### src/rtl/alu_mips_if.sv
// Operand/opcode bus and registered result bus of the MIPS datapath ALU.
interface alu_mips_if;
    logic [1:0]  in_op_type_1;
    logic [1:0]  in_op_type_2;
    logic        in_op_type_3;
    logic [31:0] in_1;
    logic [31:0] in_2;
    logic [31:0] out_result;
    logic        out_slt;

    modport master (
        output in_op_type_1, in_op_type_2, in_op_type_3, in_1, in_2,
        input  out_result, out_slt
    );

    modport slave (
        input  in_op_type_1, in_op_type_2, in_op_type_3, in_1, in_2,
        output out_result, out_slt
    );
endinterface

### src/rtl/alu_mips.sv
// Registered 32-bit ALU: logic, add/sub, signed SLT and shift/rotate,
// one cycle from operands to result.
module alu_mips (
    input  logic    clk,
    input  logic    reset,
    alu_mips_if.slave bus
);
    logic [31:0] w_a;
    logic [31:0] w_b;
    logic [4:0]  w_n;
    logic [5:0]  w_inv_n;
    logic [31:0] w_sll;
    logic [31:0] w_srl;
    logic [31:0] w_sra;
    logic [31:0] w_rol;
    logic [31:0] w_ror;
    logic [31:0] w_shift;
    logic        w_lt;
    logic [31:0] w_result;
    logic        w_slt;
    logic [31:0] r_result;
    logic        r_slt;

    assign w_a     = bus.in_1;
    assign w_b     = bus.in_2;
    assign w_n     = w_b[4:0];
    assign w_inv_n = 6'd32 - {1'b0, w_n};

    // A shift by 32 yields zero, so n=0 rotates return A unchanged.
    assign w_sll = w_a << w_n;
    assign w_srl = w_a >> w_n;
    assign w_sra = $unsigned($signed(w_a) >>> w_n);
    assign w_rol = w_sll | (w_a >> w_inv_n);
    assign w_ror = w_srl | (w_a << w_inv_n);
    assign w_lt  = $signed(w_b) < $signed(w_a);

    always_comb begin
        w_shift = bus.in_op_type_3 ? w_srl : w_sll;
        unique case (bus.in_op_type_2)
            2'b01:   w_shift = bus.in_op_type_3 ? w_ror : w_rol;
            2'b10:   w_shift = bus.in_op_type_3 ? w_sra : w_sll;
            default: w_shift = bus.in_op_type_3 ? w_srl : w_sll;
        endcase
    end

    always_comb begin
        w_result = 32'h0;
        w_slt    = 1'b0;
        unique case (bus.in_op_type_1)
            2'b11: begin
                unique case (bus.in_op_type_2)
                    2'b00:   w_result = w_a & w_b;
                    2'b01:   w_result = w_a | w_b;
                    2'b10:   w_result = ~(w_a | w_b);
                    default: w_result = w_a ^ w_b;
                endcase
            end
            2'b10: begin
                w_result = bus.in_op_type_2[0] ? (w_a - w_b) : (w_a + w_b);
            end
            2'b01: begin
                w_slt    = w_lt;
                w_result = {31'b0, w_lt};
            end
            default: w_result = w_shift;
        endcase
    end

    always_ff @(posedge clk or posedge reset) begin
        if (reset) begin
            r_result <= 32'h0;
            r_slt    <= 1'b0;
        end else begin
            r_result <= w_result;
            r_slt    <= w_slt;
        end
    end

    assign bus.out_result = r_result;
    assign bus.out_slt    = r_slt;
endmodule

### src/flat_wrapper.sv
// flat-port wrapper written by rule: the top's interface ports become plain ports
module alu_mips_flat 
  (clk, reset, bus_in_op_type_1, bus_in_op_type_2, bus_in_op_type_3, bus_in_1, bus_in_2, bus_out_result, bus_out_slt);
  alu_mips_if bus_i ();
  input  logic clk;
  input  logic reset;
  input wire logic [$bits(bus_i.in_op_type_1)-1:0] bus_in_op_type_1;
  input wire logic [$bits(bus_i.in_op_type_2)-1:0] bus_in_op_type_2;
  input wire logic [$bits(bus_i.in_op_type_3)-1:0] bus_in_op_type_3;
  input wire logic [$bits(bus_i.in_1)-1:0] bus_in_1;
  input wire logic [$bits(bus_i.in_2)-1:0] bus_in_2;
  output wire logic [$bits(bus_i.out_result)-1:0] bus_out_result;
  output wire logic [$bits(bus_i.out_slt)-1:0] bus_out_slt;
  assign bus_i.in_op_type_1 = bus_in_op_type_1;
  assign bus_i.in_op_type_2 = bus_in_op_type_2;
  assign bus_i.in_op_type_3 = bus_in_op_type_3;
  assign bus_i.in_1 = bus_in_1;
  assign bus_i.in_2 = bus_in_2;
  assign bus_out_result = bus_i.out_result;
  assign bus_out_slt = bus_i.out_slt;
  alu_mips u_core (.clk(clk), .reset(reset), .bus(bus_i));
endmodule
### config.mk
export PLATFORM = asap7
export DESIGN_NAME = alu_mips_flat
export DESIGN_NICKNAME = d
export VERILOG_FILES = /design/src/rtl/alu_mips_if.sv /design/src/rtl/alu_mips.sv /design/src/flat_wrapper.sv
export SDC_FILE = /design/constraint.sdc
export NUM_CORES = 1
export LEC_CHECK = 0
export BUFFER_PORTS_ARGS = -buffer_cell BUFx2_ASAP7_75t_R
export CORE_ASPECT_RATIO = 1.25
export CORE_MARGIN = 1
export CORE_UTILIZATION = 65
export CORNER = TC
export CTS_CLUSTER_DIAMETER = 8
export DETAILED_ROUTE_END_ITERATION = 6
export PLACE_DENSITY = 0.86
export SYNTH_ARGS = -nofsm -noshare
export SYNTH_HDL_FRONTEND = slang
export SYNTH_SLANG_ARGS = --single-unit
### constraint.sdc
# times in ps, capacitances in fF
create_clock -name clk -period 1680 [get_ports clk]
set_clock_uncertainty 15 [all_clocks]
set_input_delay 504 -clock clk [delete_from_list [all_inputs] [get_ports clk]]
set_output_delay 504 -clock clk [all_outputs]
set_load 0.5 [all_outputs]
### asap7_excerpts/config.mk
# Some lines of asap7/config.mk
# The design's config.mk overrides what is set with ?=.
export DONT_USE_CELLS          = *x1p*_ASAP7* *xp*_ASAP7*
export DONT_USE_CELLS          += SDF* ICG*
export PLACE_DENSITY ?= 0.60
export MIN_ROUTING_LAYER       ?= M2
export MIN_CLK_ROUTING_LAYER   ?= M4
export MAX_ROUTING_LAYER       ?= M7
### asap7_excerpts/tech.lef
# Some lines of asap7/lef/asap7_tech_1x_201209.lef
LAYER M2
  TYPE ROUTING ;
  DIRECTION HORIZONTAL ;
  WIDTH 0.018 ;
  PITCH 0.045 0.036 ;
END M2
LAYER M3
  TYPE ROUTING ;
  DIRECTION VERTICAL ;
  PITCH 0.036 ;
  WIDTH 0.018 ;
END M3
LAYER M4
  TYPE ROUTING ;
  DIRECTION HORIZONTAL ;
  PITCH 0.048 ;
  WIDTH 0.024 ;
END M4
LAYER M5
  TYPE ROUTING ;
  DIRECTION VERTICAL ;
  PITCH 0.048 ;
  WIDTH 0.024 ;
END M5
LAYER M6
  TYPE ROUTING ;
  DIRECTION HORIZONTAL ;
  PITCH 0.064 ;
  WIDTH 0.032 ;
END M6
LAYER M7
  TYPE ROUTING ;
  DIRECTION VERTICAL ;
  PITCH 0.064 ;
  WIDTH 0.032 ;
  TYPE ROUTING ;
  DIRECTION VERTICAL ;
END M7
# Some lines of asap7/lef/asap7sc7p5t_28_R_1x_220121a.lef
SITE asap7sc7p5t
  CLASS CORE ;
  SIZE 0.054 BY 0.270 ;
END asap7sc7p5t
### asap7_excerpts/setRC.tcl
# Some lines of asap7/setRC.tcl
# Resistance in kohm and capacitance in fF, per um of wire. Final timing uses extracted values instead.
set_layer_rc -layer M2 -resistance 4.62311E-02 -capacitance 1.84542E-01
set_layer_rc -layer M3 -resistance 3.63251E-02 -capacitance 1.53955E-01
set_layer_rc -layer M4 -resistance 2.03083E-02 -capacitance 1.89434E-01
set_layer_rc -layer M5 -resistance 1.93005E-02 -capacitance 1.71593E-01
set_layer_rc -layer M6 -resistance 1.18619E-02 -capacitance 1.76146E-01
set_layer_rc -layer M7 -resistance 1.25311E-02 -capacitance 1.47030E-01
set_wire_rc -signal -resistance 3.23151E-02 -capacitance 1.73323E-01
set_wire_rc -clock -resistance 5.13971E-02 -capacitance 1.44549E-01
### asap7_excerpts/cells.lib
/* An excerpt, not the whole library; the values are those that the flow read. It holds, for a
   selection of cell families, the type with the most instances after synthesis of the first run.
   Some cells of the worst setup path after synthesis of the first run are included. Delay tables
   are given for some arcs of that path, cut to the rows and columns near its slews and loads. Of an
   arc's conditions, only those that set its delay on the path are kept. All files have the units
   and conditions of the first. Other cells, attributes and tables are omitted. */
/* asap7/lib/NLDM/asap7sc7p5t_AO_RVT_TT_nldm_211120.lib.gz */
library (asap7sc7p5t_AO_RVT_TT_nldm_211120) {
  delay_model : table_lookup;
  capacitive_load_unit (1,ff);
  leakage_power_unit : "1pW";
  time_unit : "1ps";
  voltage_unit : "1V";
  nom_temperature : 25;
  nom_voltage : 0.7;
  operating_conditions (PVT_0P7V_25C) {
    process : 1;
    temperature : 25;
    voltage : 0.7;
  }
  cell (AO21x1_ASAP7_75t_R) {
    area : 0.08748;
    leakage_power () {
      value : 121.333;
    }
    pin (Y) {
      direction : output;
      function : "(A1 * A2) + (B)";
    }
    pin (A1) {
      direction : input;
      capacitance : 0.556025;
      rise_capacitance : 0.556025;
      fall_capacitance : 0.547479;
    }
    pin (A2) {
      direction : input;
      capacitance : 0.57002;
      rise_capacitance : 0.57002;
      fall_capacitance : 0.56961;
    }
    pin (B) {
      direction : input;
      capacitance : 0.570737;
      rise_capacitance : 0.56451;
      fall_capacitance : 0.570737;
    }
  }
}
/* asap7/lib/NLDM/asap7sc7p5t_INVBUF_RVT_TT_nldm_220122.lib.gz */
library (asap7sc7p5t_INVBUF_RVT_TT_nldm_211120) {
  lu_table_template (delay_template_7x7_x1) {
    variable_1 : input_net_transition;
    variable_2 : total_output_net_capacitance;
  }
  cell (BUFx2_ASAP7_75t_R) {
    area : 0.0729;
    leakage_power () {
      value : 136.426;
    }
    pin (Y) {
      direction : output;
      function : "A";
      timing () {
        related_pin : "A";
        timing_sense : positive_unate;
        timing_type : combinational;
        cell_rise (delay_template_7x7_x1) {
          index_1 ("10, 20, 40, 80");
          index_2 ("1.44, 2.88, 5.76, 11.52");
          values ( \
            "18.9382, 22.2233, 28.3809, 39.8884", \
            "22.2077, 25.515, 31.5351, 43.0399", \
            "27.6291, 31.04, 37.1229, 48.6769", \
            "34.9755, 38.488, 44.615, 56.2311" \
          );
        }
      }
    }
    pin (A) {
      direction : input;
      capacitance : 0.534279;
      rise_capacitance : 0.534279;
      fall_capacitance : 0.53423;
    }
  }
  cell (INVx1_ASAP7_75t_R) {
    area : 0.04374;
    leakage_power () {
      value : 51.1588;
    }
    pin (Y) {
      direction : output;
      function : "!A";
    }
    pin (A) {
      direction : input;
      capacitance : 0.619928;
      rise_capacitance : 0.619928;
      fall_capacitance : 0.619647;
    }
  }
}
/* asap7/lib/NLDM/asap7sc7p5t_OA_RVT_TT_nldm_211120.lib.gz */
library (asap7sc7p5t_OA_RVT_TT_nldm_211120) {
  lu_table_template (delay_template_7x7_x1) {
    variable_1 : input_net_transition;
    variable_2 : total_output_net_capacitance;
  }
  cell (OA211x2_ASAP7_75t_R) {
    area : 0.11664;
    leakage_power () {
      value : 158.446;
    }
    pin (Y) {
      direction : output;
      function : "(A1 * B * C) + (A2 * B * C)";
      timing () {
        related_pin : "A2";
        timing_sense : positive_unate;
        timing_type : combinational;
        cell_fall (delay_template_7x7_x1) {
          index_1 ("5, 10, 20");
          index_2 ("1.44, 2.88");
          values ( \
            "31.5578, 35.5282", \
            "32.887, 36.8456", \
            "35.7935, 39.7477" \
          );
        }
      }
    }
    pin (A1) {
      direction : input;
      capacitance : 0.488092;
      rise_capacitance : 0.483123;
      fall_capacitance : 0.488092;
    }
    pin (A2) {
      direction : input;
      capacitance : 0.516908;
      rise_capacitance : 0.516651;
      fall_capacitance : 0.516908;
    }
    pin (B) {
      direction : input;
      capacitance : 0.393812;
      rise_capacitance : 0.393812;
      fall_capacitance : 0.387549;
    }
    pin (C) {
      direction : input;
      capacitance : 0.404454;
      rise_capacitance : 0.404454;
      fall_capacitance : 0.395856;
    }
  }
}
/* asap7/lib/NLDM/asap7sc7p5t_SIMPLE_RVT_TT_nldm_211120.lib.gz */
library (asap7sc7p5t_SIMPLE_RVT_TT_nldm_211120) {
  lu_table_template (delay_template_7x7_x1) {
    variable_1 : input_net_transition;
    variable_2 : total_output_net_capacitance;
  }
  cell (AND2x2_ASAP7_75t_R) {
    area : 0.08748;
    leakage_power () {
      value : 149.786;
    }
    pin (Y) {
      direction : output;
      function : "(A * B)";
    }
    pin (A) {
      direction : input;
      capacitance : 0.483326;
      rise_capacitance : 0.483326;
      fall_capacitance : 0.470103;
    }
    pin (B) {
      direction : input;
      capacitance : 0.526322;
      rise_capacitance : 0.526025;
      fall_capacitance : 0.526322;
    }
  }
  cell (AND3x1_ASAP7_75t_R) {
    area : 0.08748;
    pin (Y) {
      direction : output;
      function : "(A * B * C)";
      timing () {
        related_pin : "B";
        timing_sense : positive_unate;
        timing_type : combinational;
        cell_fall (delay_template_7x7_x1) {
          index_1 ("20, 40, 80");
          index_2 ("0.72, 1.44");
          values ( \
            "19.7583, 22.4385", \
            "24.8667, 27.6454", \
            "31.8246, 34.7575" \
          );
        }
      }
    }
    pin (A) {
      direction : input;
      capacitance : 0.589755;
      rise_capacitance : 0.589102;
      fall_capacitance : 0.589755;
    }
    pin (B) {
      direction : input;
      capacitance : 0.553015;
      rise_capacitance : 0.553015;
      fall_capacitance : 0.541101;
    }
    pin (C) {
      direction : input;
      capacitance : 0.55229;
      rise_capacitance : 0.55229;
      fall_capacitance : 0.539277;
    }
  }
  cell (FAx1_ASAP7_75t_R) {
    area : 0.20412;
    pin (CON) {
      direction : output;
      function : "(!A * !B) + (!A * !CI) + (!B * !CI)";
      timing () {
        related_pin : "CI";
        timing_sense : negative_unate;
        timing_type : combinational;
        when : "(A * !B)";
        cell_fall (delay_template_7x7_x1) {
          index_1 ("10, 20, 40");
          index_2 ("1.44, 2.88");
          values ( \
            "20.0678, 28.4641", \
            "23.1991, 31.6901", \
            "29.6789, 38.1638" \
          );
        }
      }
    }
    pin (SN) {
      direction : output;
      function : "(A * B * !CI) + (A * !B * CI) + (!A * B * CI) + (!A * !B * !CI)";
    }
    pin (A) {
      direction : input;
      capacitance : 1.82696;
      rise_capacitance : 1.82329;
      fall_capacitance : 1.82696;
    }
    pin (B) {
      direction : input;
      capacitance : 1.99671;
      rise_capacitance : 1.99586;
      fall_capacitance : 1.99671;
    }
    pin (CI) {
      direction : input;
      capacitance : 1.49446;
      rise_capacitance : 1.4923;
      fall_capacitance : 1.49446;
    }
  }
}
== Word level (Yosys, flattened, before mapping) ==
Cells that the tools add are included.

* Register bits after elaboration: 33
* Bits of input ports: 71
* Output and inout port bits: 33
* Word-level logic and storage cells: 31

* $add $sub $neg: 3
* Order comparisons: 1
* Eq/ne operators: 5
* Shift-type cells: 5
* Muxes and demuxes: 8
* Bitwise gates (word level): 6
* Reduce and logical (&&, ||, !) cells: 1

{| class="wikitable"
|+ Operators with widths
! kind !! number
|-
| $pmux W32 S3 || 2
|-
| $mux W32 || 4
|-
| $or A32 B32 Y32 || 3
|-
| $pmux W32 S2 || 1
|-
| $add A32 B32 Y32 || 1
|-
| $and A32 B32 Y32 || 1
|-
| $lt A32 B32 Y1 || 1
|-
| $not A32 Y32 || 1
|-
| $shl A32 B5 Y32 || 1
|-
| $shl A32 B6 Y32 || 1
|-
| $shr A32 B5 Y32 || 1
|-
| $shr A32 B6 Y32 || 1
|-
| $sshr A32 B5 Y32 || 1
|-
| $sub A32 B32 Y32 || 1
|-
| $xor A32 B32 Y32 || 1
|-
| $eq A2 B2 Y1 const B || 3
|-
| $sub A6 B5 Y6 const A || 1
|-
| $eq A2 B1 Y1 const B || 2
|-
| $logic_not A2 Y1 || 1
|-
| $mux W1 || 1
|}

== Longest topological paths before layout ==
Gate-level depths: netlist of the first run.

* Depth after elaboration: 6
* Gate-level depth with buffers: 15
* Mapped depth without buffers: 12

== Least setup slack after synthesis of the first run ==
Ideal clock, no wire load.

* Path kind: in2reg
* From: in bus_in_2[0]
* To: reg u_core.r_result[24], in the netlist u_core.bus.out_result[24]
* Library setup time: 21.3 ps
* Arrival: 914.0 ps
* Data required time: 1643.7 ps
* Path slack: 729.7 ps
* Stages on the path: 15
* Buffers on the path: 5
* Cells stage by stage: BUFx6f BUFx6f BUFx6f BUFx2 BUFx2 AND2x2 FAx1 MAJx2 OA211x2 OA21x2 AO221x1 AND3x1 OA211x2 XOR2x2 AO221x1

* Word-level cells in the longest chain between the ends: 6
* Elaborated cells between the ends (all ways): 16
* Classes of those cells: add/sub: 3; shift: 5; mux: 6; bitwise: 2

{| class="wikitable"
|+ Ends and longest elaborated chain
! item !! RTL line !! text
|-
| start: declaration || flat_wrapper.sv:11 || <nowiki>input wire logic [$bits(bus_i.in_2)-1:0] bus_in_2;</nowiki>
|-
| $sub A6 B5 Y6 || alu_mips.sv:27 || <nowiki>assign w_inv_n = 6'd32 - {1'b0, w_n};</nowiki>
|-
| $shr A32 B6 Y32 / $shl A32 B6 Y32 (equally long branches) || alu_mips.sv:33, alu_mips.sv:34 ||
|-
| $or A32 B32 Y32, on equally long branches || alu_mips.sv:33, alu_mips.sv:34 ||
|-
| $mux W32 || alu_mips.sv:40 || <nowiki>2'b01: w_shift = bus.in_op_type_3 ? w_ror : w_rol;</nowiki>
|-
| $pmux W32 S2 || alu_mips.sv:39 || <nowiki>unique case (bus.in_op_type_2)</nowiki>
|-
| $pmux W32 S3 * || alu_mips.sv:49 || <nowiki>unique case (bus.in_op_type_1)</nowiki>
|-
| named net u_core.w_result[24] || alu_mips.sv:19 || <nowiki>logic [31:0] w_result;</nowiki>
|-
| end signal: assignment || alu_mips.sv:74 || <nowiki>r_result <= w_result;</nowiki>
|-
| end: declaration || alu_mips.sv:21 || <nowiki>logic [31:0] r_result;</nowiki>
|}

The timed path passes the listed nets; every way through them passes the cells marked *.

== Worst setup path after layout of the first run ==
* From: in bus_in_2[0]
* To: reg u_core.r_result[30], in the netlist u_core.bus.out_result[30]

Same word-level chain as after synthesis.

== Cells and area after synthesis of the first run, for the excerpt's cell types ==
{| class="wikitable"
|+ Instances and area
! library cell !! number !! area of all instances (um^2)
|-
| AO21x1 || 259 || 22.657
|-
| OA211x2 || 226 || 26.361
|-
| BUFx2 || 176 || 12.830
|-
| AND2x2 || 143 || 12.510
|-
| INVx1 || 118 || 5.161
|-
| AND3x1 || 80 || 6.998
|-
| FAx1 || 2 || 0.408
|-
| types not in the excerpt (44) || 1045 || 130.549
|-
| all cells || 2049 || 217.475
|}

== Slew, load and delay along the worst setup path after synthesis of the first run ==
Ideal clock, no wire load.

* Path kind: in2reg
* Arrival at the input port: 504.0 ps

{| class="wikitable"
|+ Arcs
! library cell !! timing arc !! edge in and out !! slew at the input (ps) !! load (fF) !! cell delay (ps)
|-
| BUFx6f || A -> Y || rise -> rise || 0.0 || 5.58 || 15.2
|-
| BUFx6f || A -> Y || rise -> rise || 12.5 || 7.06 || 20.6
|-
| BUFx6f || A -> Y || rise -> rise || 14.7 || 10.03 || 23.5
|-
| BUFx2 || A -> Y || rise -> rise || 19.0 || 5.15 || 29.9
|-
| BUFx2 || A -> Y || rise -> rise || 26.4 || 5.76 || 33.3
|-
| AND2x2 || B -> Y || rise -> rise || 29.1 || 1.49 || 26.5
|-
| FAx1 || CI -> CON || rise -> fall || 12.6 || 1.48 || 21.2
|-
| MAJx2 || C -> Y || fall -> fall || 35.5 || 1.10 || 34.8
|-
| OA211x2 || A2 -> Y || fall -> fall || 11.8 || 1.62 || 33.9
|-
| OA21x2 || A1 -> Y || fall -> fall || 16.2 || 1.30 || 26.3
|-
| AO221x1 || B2 -> Y || fall -> fall || 10.9 || 2.10 || 35.3
|-
| AND3x1 || B -> Y || fall -> fall || 21.3 || 0.52 || 19.3
|-
| OA211x2 || A2 -> Y || fall -> fall || 7.2 || 0.96 || 30.8
|-
| XOR2x2 || B -> Y || fall -> rise || 14.0 || 0.44 || 33.0
|-
| AO221x1 || A2 -> Y || rise -> rise || 8.7 || 0.56 || 26.1
|}

* Arrival: 914.0 ps
* Data required time: 1643.7 ps
* Path slack: 729.7 ps

==> results of run 1 <==
==> per-stage QoR <==
stage                     power, mW  setup WS (ps)  instance area (um^2)  util (%)  std cells
after floorplan               0.183            730                   219         -       2081
after global placement        0.207            606                   216      65.5       2144
after detailed placement      0.209            600                   216      65.5       2144
after CTS                     0.225            664                   217      65.8       2152
after global routing          0.234            618                   217      65.8       2152
final                         0.231            611                   217      65.8       2152
==> layer usage <==
| metal | share of wire [%] | wire length [um] | vias to the layer above | track usage [%] |
|---|---|---|---|---|
| M4 | 21 | 1560 | 534 | 9.31 |
| M7 | 0.48 | 36 | - | 0.733 |
| M5 | 8.8 | 656 | 36 | 9.52 |
| M6 | 0.27 | 20 | 10 | 0.0150 |
| M3 | 45 | 3390 | 3068 | 40.3 |
| M1 | - | - | 7511 | - |
| M2 | 24 | 1800 | 11200 | 40.5 |
==> worst min path at each step <==
stage | start | endpoint | slack [ps] | depth (start not counted)
2_1_floorplan | bus_in_2[31] | u_core.bus.out_slt | 524 | 2
3_3_place_gp | bus_in_op_type_1[1] | u_core.bus.out_result[9] | 544 | 3
3_5_place_dp | bus_in_op_type_1[1] | u_core.bus.out_result[9] | 544 | 3
4_1_cts | bus_in_op_type_1[1] | u_core.bus.out_result[9] | 482 | 3
5_1_grt | bus_in_op_type_1[1] | u_core.bus.out_result[9] | 485 | 3
6_report | bus_in_op_type_1[1] | u_core.bus.out_result[9] | 487 | 3
==> cell usage in the layout (no fill, tap or decap), drive strengths merged, types with 10 or more instances in the layout <==
cell         n
XOR2        23
AO221       70
OA211      226
INV        121
OAI22       14
AO21       260
AND4        13
OR3        116
AO32        22
AOI211      43
OR2         62
OR4         11
AO22        14
NAND2      105
AND3        81
OA21       158
OA33        10
XNOR2       55
OAI21       62
MAJ         41
DFFASRHQN   33
AND2       144
TIEHI       33
AOI21       31
NOR2        70
BUF        125
==> synth_stat cells, types with 3 or more instances <==
cell type,number
AND4x1,13
BUFx3,19
AOI22x1,7
BUFx6f,6
AND2x2,143
OR2x2,62
AO221x1,68
XOR2x2,23
DFFASRHQNx1,33
NAND2x1,102
OA211x2,226
NOR2x1,70
AO22x1,14
AO21x1,259
OA33x2,10
NOR3x1,6
OA222x2,5
AO211x2,8
OAI21x1,62
AO31x2,6
XNOR2x1,5
MAJx2,41
OR4x1,11
OA31x2,6
BUFx4f,4
AO32x1,22
OA22x2,3
INVx1,118
NAND2x2,3
BUFx2,176
XNOR2x2,50
OAI22x1,14
OR3x1,115
AOI21x1,31
NAND3x1,6
OA21x2,158
AND3x1,80
AOI221x1,3
AOI211x1,43
==> sequential cells by signal, summed over array words and instances (netlist names) <==
name,flops
u_core.bus.out_slt,1
u_core.bus.out_result,32
==> final cells by class <==
class	count	area share [%]
clock buffer	7	0.349
clock inverter	1	0.0336
inverter	120	2.44
multi-input combinational	1690	84.6
sequential	33	5.76
tap	150	2.01
tie	33	0.664
timing repair buffer	118	4.13
==> cell families (layout without fill, tap and decap cells) <==
family,after synthesis,in the layout,share of synthesized area [%]
xor gates and xnor gates,78,78,5.79
DFF,33,33,5.75
other,1,33,0.0201
buffers and inverters,325,246,9.71
and+or+nand+nor,618,618,25.6
AOI/OAI and AO/OA,951,951,50.5
adders and majority gates,43,43,2.66
==> power by group through the flow <==
stage | sequential (mW) | clock (mW) | combinational [mW]
final | 0.0233 | 0.0164 | 0.191
after global routing | 0.0235 | 0.0169 | 0.194
after CTS | 0.0233 | 0.0162 | 0.185
after detailed placement | 0.0238 | 0 | 0.185
after global placement | 0.0238 | 0 | 0.183
after floorplan | 0.0235 | 0 | 0.160
==> flow_summary.yaml, run 1 <==
outcome:
  status: "completed"
critical_path:
  endpoint: "u_core.bus.out_result[30]"
  worstPathMaxFanout: 144
  cpMostUsedCell: "OA211x2"
  crit_start: "bus_in_2[0]"
  crit_slowest_cell: "NAND2x1"
  crit_type: "input pin to flop"
  crit_chain: "BUFx5, BUFx6f, NAND2x1, INVx1, FAx1, INVx1, MAJx2, OA211x2, OA211x2, OA211x2, OAI21x1, AO221x1, XNOR2x2, AO221x1"
  cp-start-kind: "input pin"
  critPathMaxStageDelay_ps: 66
  path_depth: 14
  arrival_ps: 1104
  crit_buf_inv: 4
  critical_path_required_ps: 1715
  crit_family: "compound AO/OA/AOI/OAI gates"
  cp-end-kind: "flop"
drt:
  drt_wl_total_um: 7450
  route.vias.total: 22300
  drtAntennaViolNets: 0
  drc: 0
  vias_per_cell: 10.4
  first_pass_iters: 5
  avgRoutedWirePerCell_um: 3.46
  drt_iter0_drc: 1037
sta:
  tightest_slew_ps: 318
  setup_viol: 0
  setup_tns_ps: 0
  fin_crit_ps: 1069
  min_period_over_period_pct: 63.6
  holdWs_ps: 487
  rsz0062_at_grt: "false"
  fmax_mhz: 936
  max_slew_margin_pct: 0.527
  slew_violations: 0
  hold_viol: 0
pwr:
  ir_drop_mv: 0.703
  leakagePower_nw: 160
  p_comb_share_pct: 82.8
  p_per_area_nw_per_um2: 1060
  clock_power_share_pct: 7.1
  internal_power_mw: 0.118
  p_sw_share_pct: 48.9
  seqPwrFrac_pct: 10.1
  switching_power_mw: 0.113
clock_tree:
  ctsLongestPathBuffers: 2
  tritoncts: "done"
  cts_root_buffer: "BUFx4"
  cts_setup_buffers: 0
  cts.sink_count: 33
  cts_buffers: 5
  path_clk_slew_ps: 19
  htreeDepth: 2
  hold_buffers: 0
  post_cts_resized: 0
yosys:
  ys_dominant_reg_cell: "DFFASRHQNx1"
  synth_largest_area_cell: "OA211x2"
  synth_area_um2: 217
  yosysWarnings: 1
  async_flop_share_pct: 100
  synth_cells: 2049
  seq_area_frac_synth_pct: 5.75
  synth-seq-cells: 33
  synth.distinct_cells: 51
  syn-mean-instance-area_um2: 0.106
  yosysTopAreaCellShare_pct: 12.1
  ys_top_cells_by_area: "OA211x2 (12%), AO21x1 (10%), OA21x2 (7.4%)"
global_route:
  gr-usage-all-layers_pct: 20.4
  grt.overflow.total: 0
  grt_pass1_wl_um: 10600
  grt_max_degree: 145
  grt_pass1_vias: 18500
finish:
  drive_gt1_share_pct: 44.1
  nFillCells: 1809
  diodes: 0
  fin_nets: 2074
  area_growth_pct: -0.100
  multi_input_area_um2: 184
  register_area_um2: 12.5
floorplan:
  initial_core_util_pct: 65.9
  rows: 75
  die-width_um: 18.4
  dieArea_um2: 412
  coreArea_um2: 330
  ios: 104
  die_h_um: 22.5
placed_design:
  place_congestion: 0.754
  io_buffer_count: 103
  hpwlAfterDp_um: 5670
hold_path:
  hp-class: "input pin to flop"
job:
  maxCapViolations: 0
Note: power is estimated with default switching activity, not from simulation.
==> run 2, diff against run 1 <==
Settings changed: CORE_UTILIZATION 65 to 64, PLACE_DENSITY 0.86 to 0.85.
Clock period 1680 ps to 1100 ps, I/O delays scaled along.
==> run 2 against run 1 <==
  * Clock power is 79% higher
  * Combinational power is 53% higher
  * Routed wire length is 1.3% lower
  * Sequential power is 54% higher
  * Final cell count is 0.28% higher
  * Hold slack worse by 200 ps
  * Largest cell class unchanged
  * Highest routed layer unchanged
==> flow_summary.yaml, run 2 (same netlist as run 1, synthesis figures left out) <==
placed_design:
  place_congestion: 0.764
  hpwlAfterDp_um: 5720
  post_dp_cell_area_um2: 217
  io_buffer_count: 103
floorplan:
  die_h_um: 22.6
  coreArea_um2: 337
  initial_core_util_pct: 64.6
  rows: 76
  ios: 104
  dieArea_um2: 418
  die-width_um: 18.5
finish:
  layout_commonest_cell: "AO21x1"
  diodes: 0
  largest_reg_flops: 32
  area_growth_pct: 0.168
  fin_nets: 2078
  layout_common_cells: "AO21x1 (259), OA211x2 (226), OA21x2 (158), AND2x2 (143), INVx1 (116)"
  drive_gt1_share_pct: 44.2
  design_area_um2: 218
clock_tree:
  htreeDepth: 2
  cts.sink_count: 33
  hold_buffers: 0
  path_clk_slew_ps: 22
  post_cts_resized: 0
  ctsLongestPathBuffers: 2
  tritoncts: "done"
  cts_setup_buffers: 0
  cts_root_buffer: "BUFx4"
  cts_buffers: 5
global_route:
  grt_max_degree: 99
  grt_pass1_wl_um: 10500
  grt.overflow.total: 0
  grt_pass1_vias: 18600
  gr-usage-all-layers_pct: 20.1
critical_path:
  crit_type: "input pin to flop"
  arrival_ps: 889
  cp-start-kind: "input pin"
  worstPathMaxFanout: 42
  critical_path_required_ps: 1134
  crit_start: "bus_in_2[2]"
  cp-end-kind: "flop"
drt:
  drc: 0
  avgRoutedWirePerCell_um: 3.41
  drt_wl_total_um: 7360
  route.vias.total: 22100
  drt_iter0_drc: 1013
  first_pass_iters: 6
  drtAntennaViolNets: 0
  vias_per_cell: 10.2
sta:
  slew_violations: 0
  hold_viol: 0
  rsz0062_at_grt: "false"
  fin_crit_ps: 854
  fmax_mhz: 1170
  max_slew_margin_pct: 29.4
  min_period_over_period_pct: 77.7
  tightest_slew_ps: 226
  setup_tns_ps: 0
  setup_viol: 0
hold_path:
  hp-class: "input pin to asynchronous set/reset pin"
pwr:
  p_per_area_nw_per_um2: 1640
  total_power_mw: 0.357
  leakagePower_nw: 160
  ir_drop_mv: 1.24
job:
  maxCapViolations: 0
outcome:
  status: "completed"
==> run 2: cell count changes in the layout (fill, tap and decap cells not counted), sizes merged <==
cell and delta:
BUF +4
==> run 2: layer usage <==
layer	wire (um)	track usage [%]	share of wire, %
M6	40	0.269	0.54
M7	23	0.621	0.31
M3	3480	41.2	47
M2	1720	39.9	23
M4	1570	8.95	21
M5	519	7.23	7.1
==> run 2: area by class of cell <==
class	instances	area [um^2]
Clock buffer	7	0.919
Clock inverter	1	0.0875
Fill cell	1876	119
Inverter	120	5.31
Multi-Input combinational cell	1690	184
Sequential cell	33	12.5
Tap cell	152	4.43
Tie cell	33	1.44
Timing Repair Buffer	122	9.33
==> run 2: critical path, cell delays in order <==
cell,delay [ps]
BUFx2,62
INVx2,85
XNOR2x1,122
BUFx6f,57
AO221x1,37
OA21x2,26
AO21x1,20
OA22x2,23
OA222x2,36
OAI21x1,16
AO221x1,35
==> run 2: final timing paths <==
path | end
setup / recovery | u_core.bus.out_result[13]
hold / removal | u_core.bus.out_result[14]
max in group asynchronous | u_core.bus.out_result[6]
min in group clk | u_core.bus.out_result[20]
==> run 2: per-stage QoR <==
step           worst slack, ps  utilization, %  instances  hold WS [ps]
2_1_floorplan              324               -       2081           350
3_3_place_gp               224            64.4       2150           355
3_5_place_dp               210            64.4       2150           355
4_1_cts                    268            64.7       2158           292
5_1_grt                    245            64.7       2158           291
6_report                   246            64.7       2158           290
==> run 2: power by group <==
part	switching (mW)	internal, mW
Clock	0.0132	0.0162
Combinational	0.158	0.133
Sequential	0.00209	0.0337
==> run 3, diff against run 2 <==
Settings changed: CORE_UTILIZATION 64 to 57, PLACE_DENSITY 0.85 to 0.8.
Clock period 1100 ps to 758 ps, I/O delays scaled along.
==> run 3 against run 2 <==
  * Flip-flop and latch count unchanged
  * Critical path depth stayed put
  * Non-clock buffer count increased by 21
  * Global-route usage shrank 1.6 points
  * Clock-buffer cell count unchanged
  * Final cell count is 1.3% higher
  * Setup slack got worse by 150 ps
  * Sequential power grew 45%
  * Clock power increased by 82%
  * First-iteration DRC count fell by 3.6%
  * Routed wire length grew 2.4%
  * Sequential share of layout area fell by 0.077 points
  * Critical endpoint is now u_core.bus.out_result[30]
==> flow_summary.yaml, run 3 (same netlist as run 1, synthesis figures left out) <==
outcome:
  status: "completed"
global_route:
  grt.overflow.total: 0
  grt_max_degree: 71
  grt_pass1_vias: 18400
  gr-usage-all-layers_pct: 18.5
  grt_pass1_wl_um: 10700
critical_path:
  worstPathMaxFanout: 44
  arrival_ps: 689
  critical_path_required_ps: 784
  crit_type: "input pin to flop"
  crit_slowest_cell: "OR2x2"
  cpMostUsedCell: "AO21x1"
  critPathMaxStageDelay_ps: 59
  cp-start-kind: "input pin"
  crit_chain: "BUFx5, OR2x2, XNOR2x1, BUFx6f, BUFx3, OA211x2, AO21x1, AO21x1, AO21x1, OA211x2, AO221x1"
  cp-end-kind: "flop"
sta:
  fmax_mhz: 1510
  tightest_slew_ps: 192
  rsz0062_at_grt: "false"
  setup_viol: 0
  min_period_over_period_pct: 87.4
  max_slew_margin_pct: 40.0
  setup_tns_ps: 0
  slew_violations: 0
  fin_crit_ps: 662
  hold_viol: 0
finish:
  largest_reg_flops: 32
  drive_gt1_share_pct: 44.8
  diodes: 0
  area_growth_pct: 1.54
  fin_nets: 2099
  layout_commonest_cell: "AO21x1"
  layout_common_cells: "AO21x1 (259), OA211x2 (226), OA21x2 (158), AND2x2 (143)"
  stdcell_count: 2187
clock_tree:
  post_cts_resized: 0
  hold_buffers: 0
  cts.sink_count: 33
  htreeDepth: 2
  tritoncts: "done"
  ctsLongestPathBuffers: 2
  cts_setup_buffers: 0
  cts_root_buffer: "BUFx8"
  path_clk_slew_ps: 15
  cts_buffers: 5
floorplan:
  die_h_um: 23.8
  ios: 104
  initial_core_util_pct: 57.7
  coreArea_um2: 377
  rows: 80
  dieArea_um2: 464
  die-width_um: 19.5
pwr:
  ir_drop_mv: 1.26
  p_per_area_nw_per_um2: 2420
  seqPwrFrac_pct: 9.8
  p_comb_share_pct: 80.2
  p_sw_share_pct: 47.7
  switching_power_mw: 0.254
  internal_power_mw: 0.279
  clock_power_share_pct: 10.0
  leakagePower_nw: 164
drt:
  first_pass_iters: 5
  drt_wl_total_um: 7540
  wl_m3_um: 3590
  avgRoutedWirePerCell_um: 3.45
  drt_iter0_drc: 977
  vias_per_cell: 10.2
  route.vias.total: 22200
  drtAntennaViolNets: 0
  m2_length_um: 1890
  highest_layer: "M7"
  wl_m4_um: 1500
  drc: 0
placed_design:
  dp_cells: 2179
  place_congestion: 0.784
  hpwlAfterDp_um: 5920
  io_buffer_count: 103
job:
  maxCapViolations: 0
hold_path:
  hp-class: "input pin to asynchronous set/reset pin"
run 3: cell count changes in the layout (fill, tap and decap cells not counted), sizes merged:
cell	change
BUF	+21
run 3: final cells by class:
type	count	area, um^2
tie cells	33	1.44
well taps	160	4.67
inverters	120	5.32
clock buffers	7	1.28
clock inverters	1	0.0875
multi-input cells	1690	184
repair buffers	143	11.7
fillers	2139	156
flip-flops and latches	33	12.5
run 3: layer usage:
layer | GRT usage [%] | vias up
M7 | 0.476 | -
M6 | 0.0792 | 10
M5 | 7.15 | 38
M4 | 7.39 | 416
M3 | 38.6 | 2916
M2 | 36.6 | 11300
M1 | - | 7562
run 3: final timing paths:
kind / from / endpoint / slack (ps) / cells past startpoint
setup / recovery: bus_in_2[0] / u_core.bus.out_result[30] / 96 / 11
hold / removal: reset / u_core.bus.out_result[14] / 200 / 3
max in group asynchronous: reset / u_core.bus.out_result[1] / 501 / 3
min in group clk: bus_in_op_type_1[1] / u_core.bus.out_result[9] / 226 / 3
run 3: critical path, delay by kind of cell:
kind                   cells  cell delay, ps
AND/OR/NAND/NOR            1              59
XOR/XNOR                   1              56
buffers and inverters      3             121
AO/OA/AOI/OAI              6             186
run 3: power by group through the flow:
stage                     clock network [mW]  logic, mW  registers (mW)
after CTS                             0.0539      0.416          0.0524
final                                 0.0536      0.428          0.0520
after global routing                  0.0552      0.435          0.0526
after floorplan                            0      0.354          0.0520
after global placement                     0      0.411          0.0532
after detailed placement                   0      0.415          0.0533
run 3: per-stage QoR:
stage,worst slack (ps),cell area [um^2],hold WS (ps),utilization (%),total power [mW]
floorplan,84.3,219,247,-,0.406
global placement,79.9,219,253,58.2,0.464
detailed placement,73.5,219,252,58.2,0.468
CTS,124,221,199,58.6,0.522
global route,105,221,201,58.6,0.542
finish,95.6,221,200,58.6,0.533
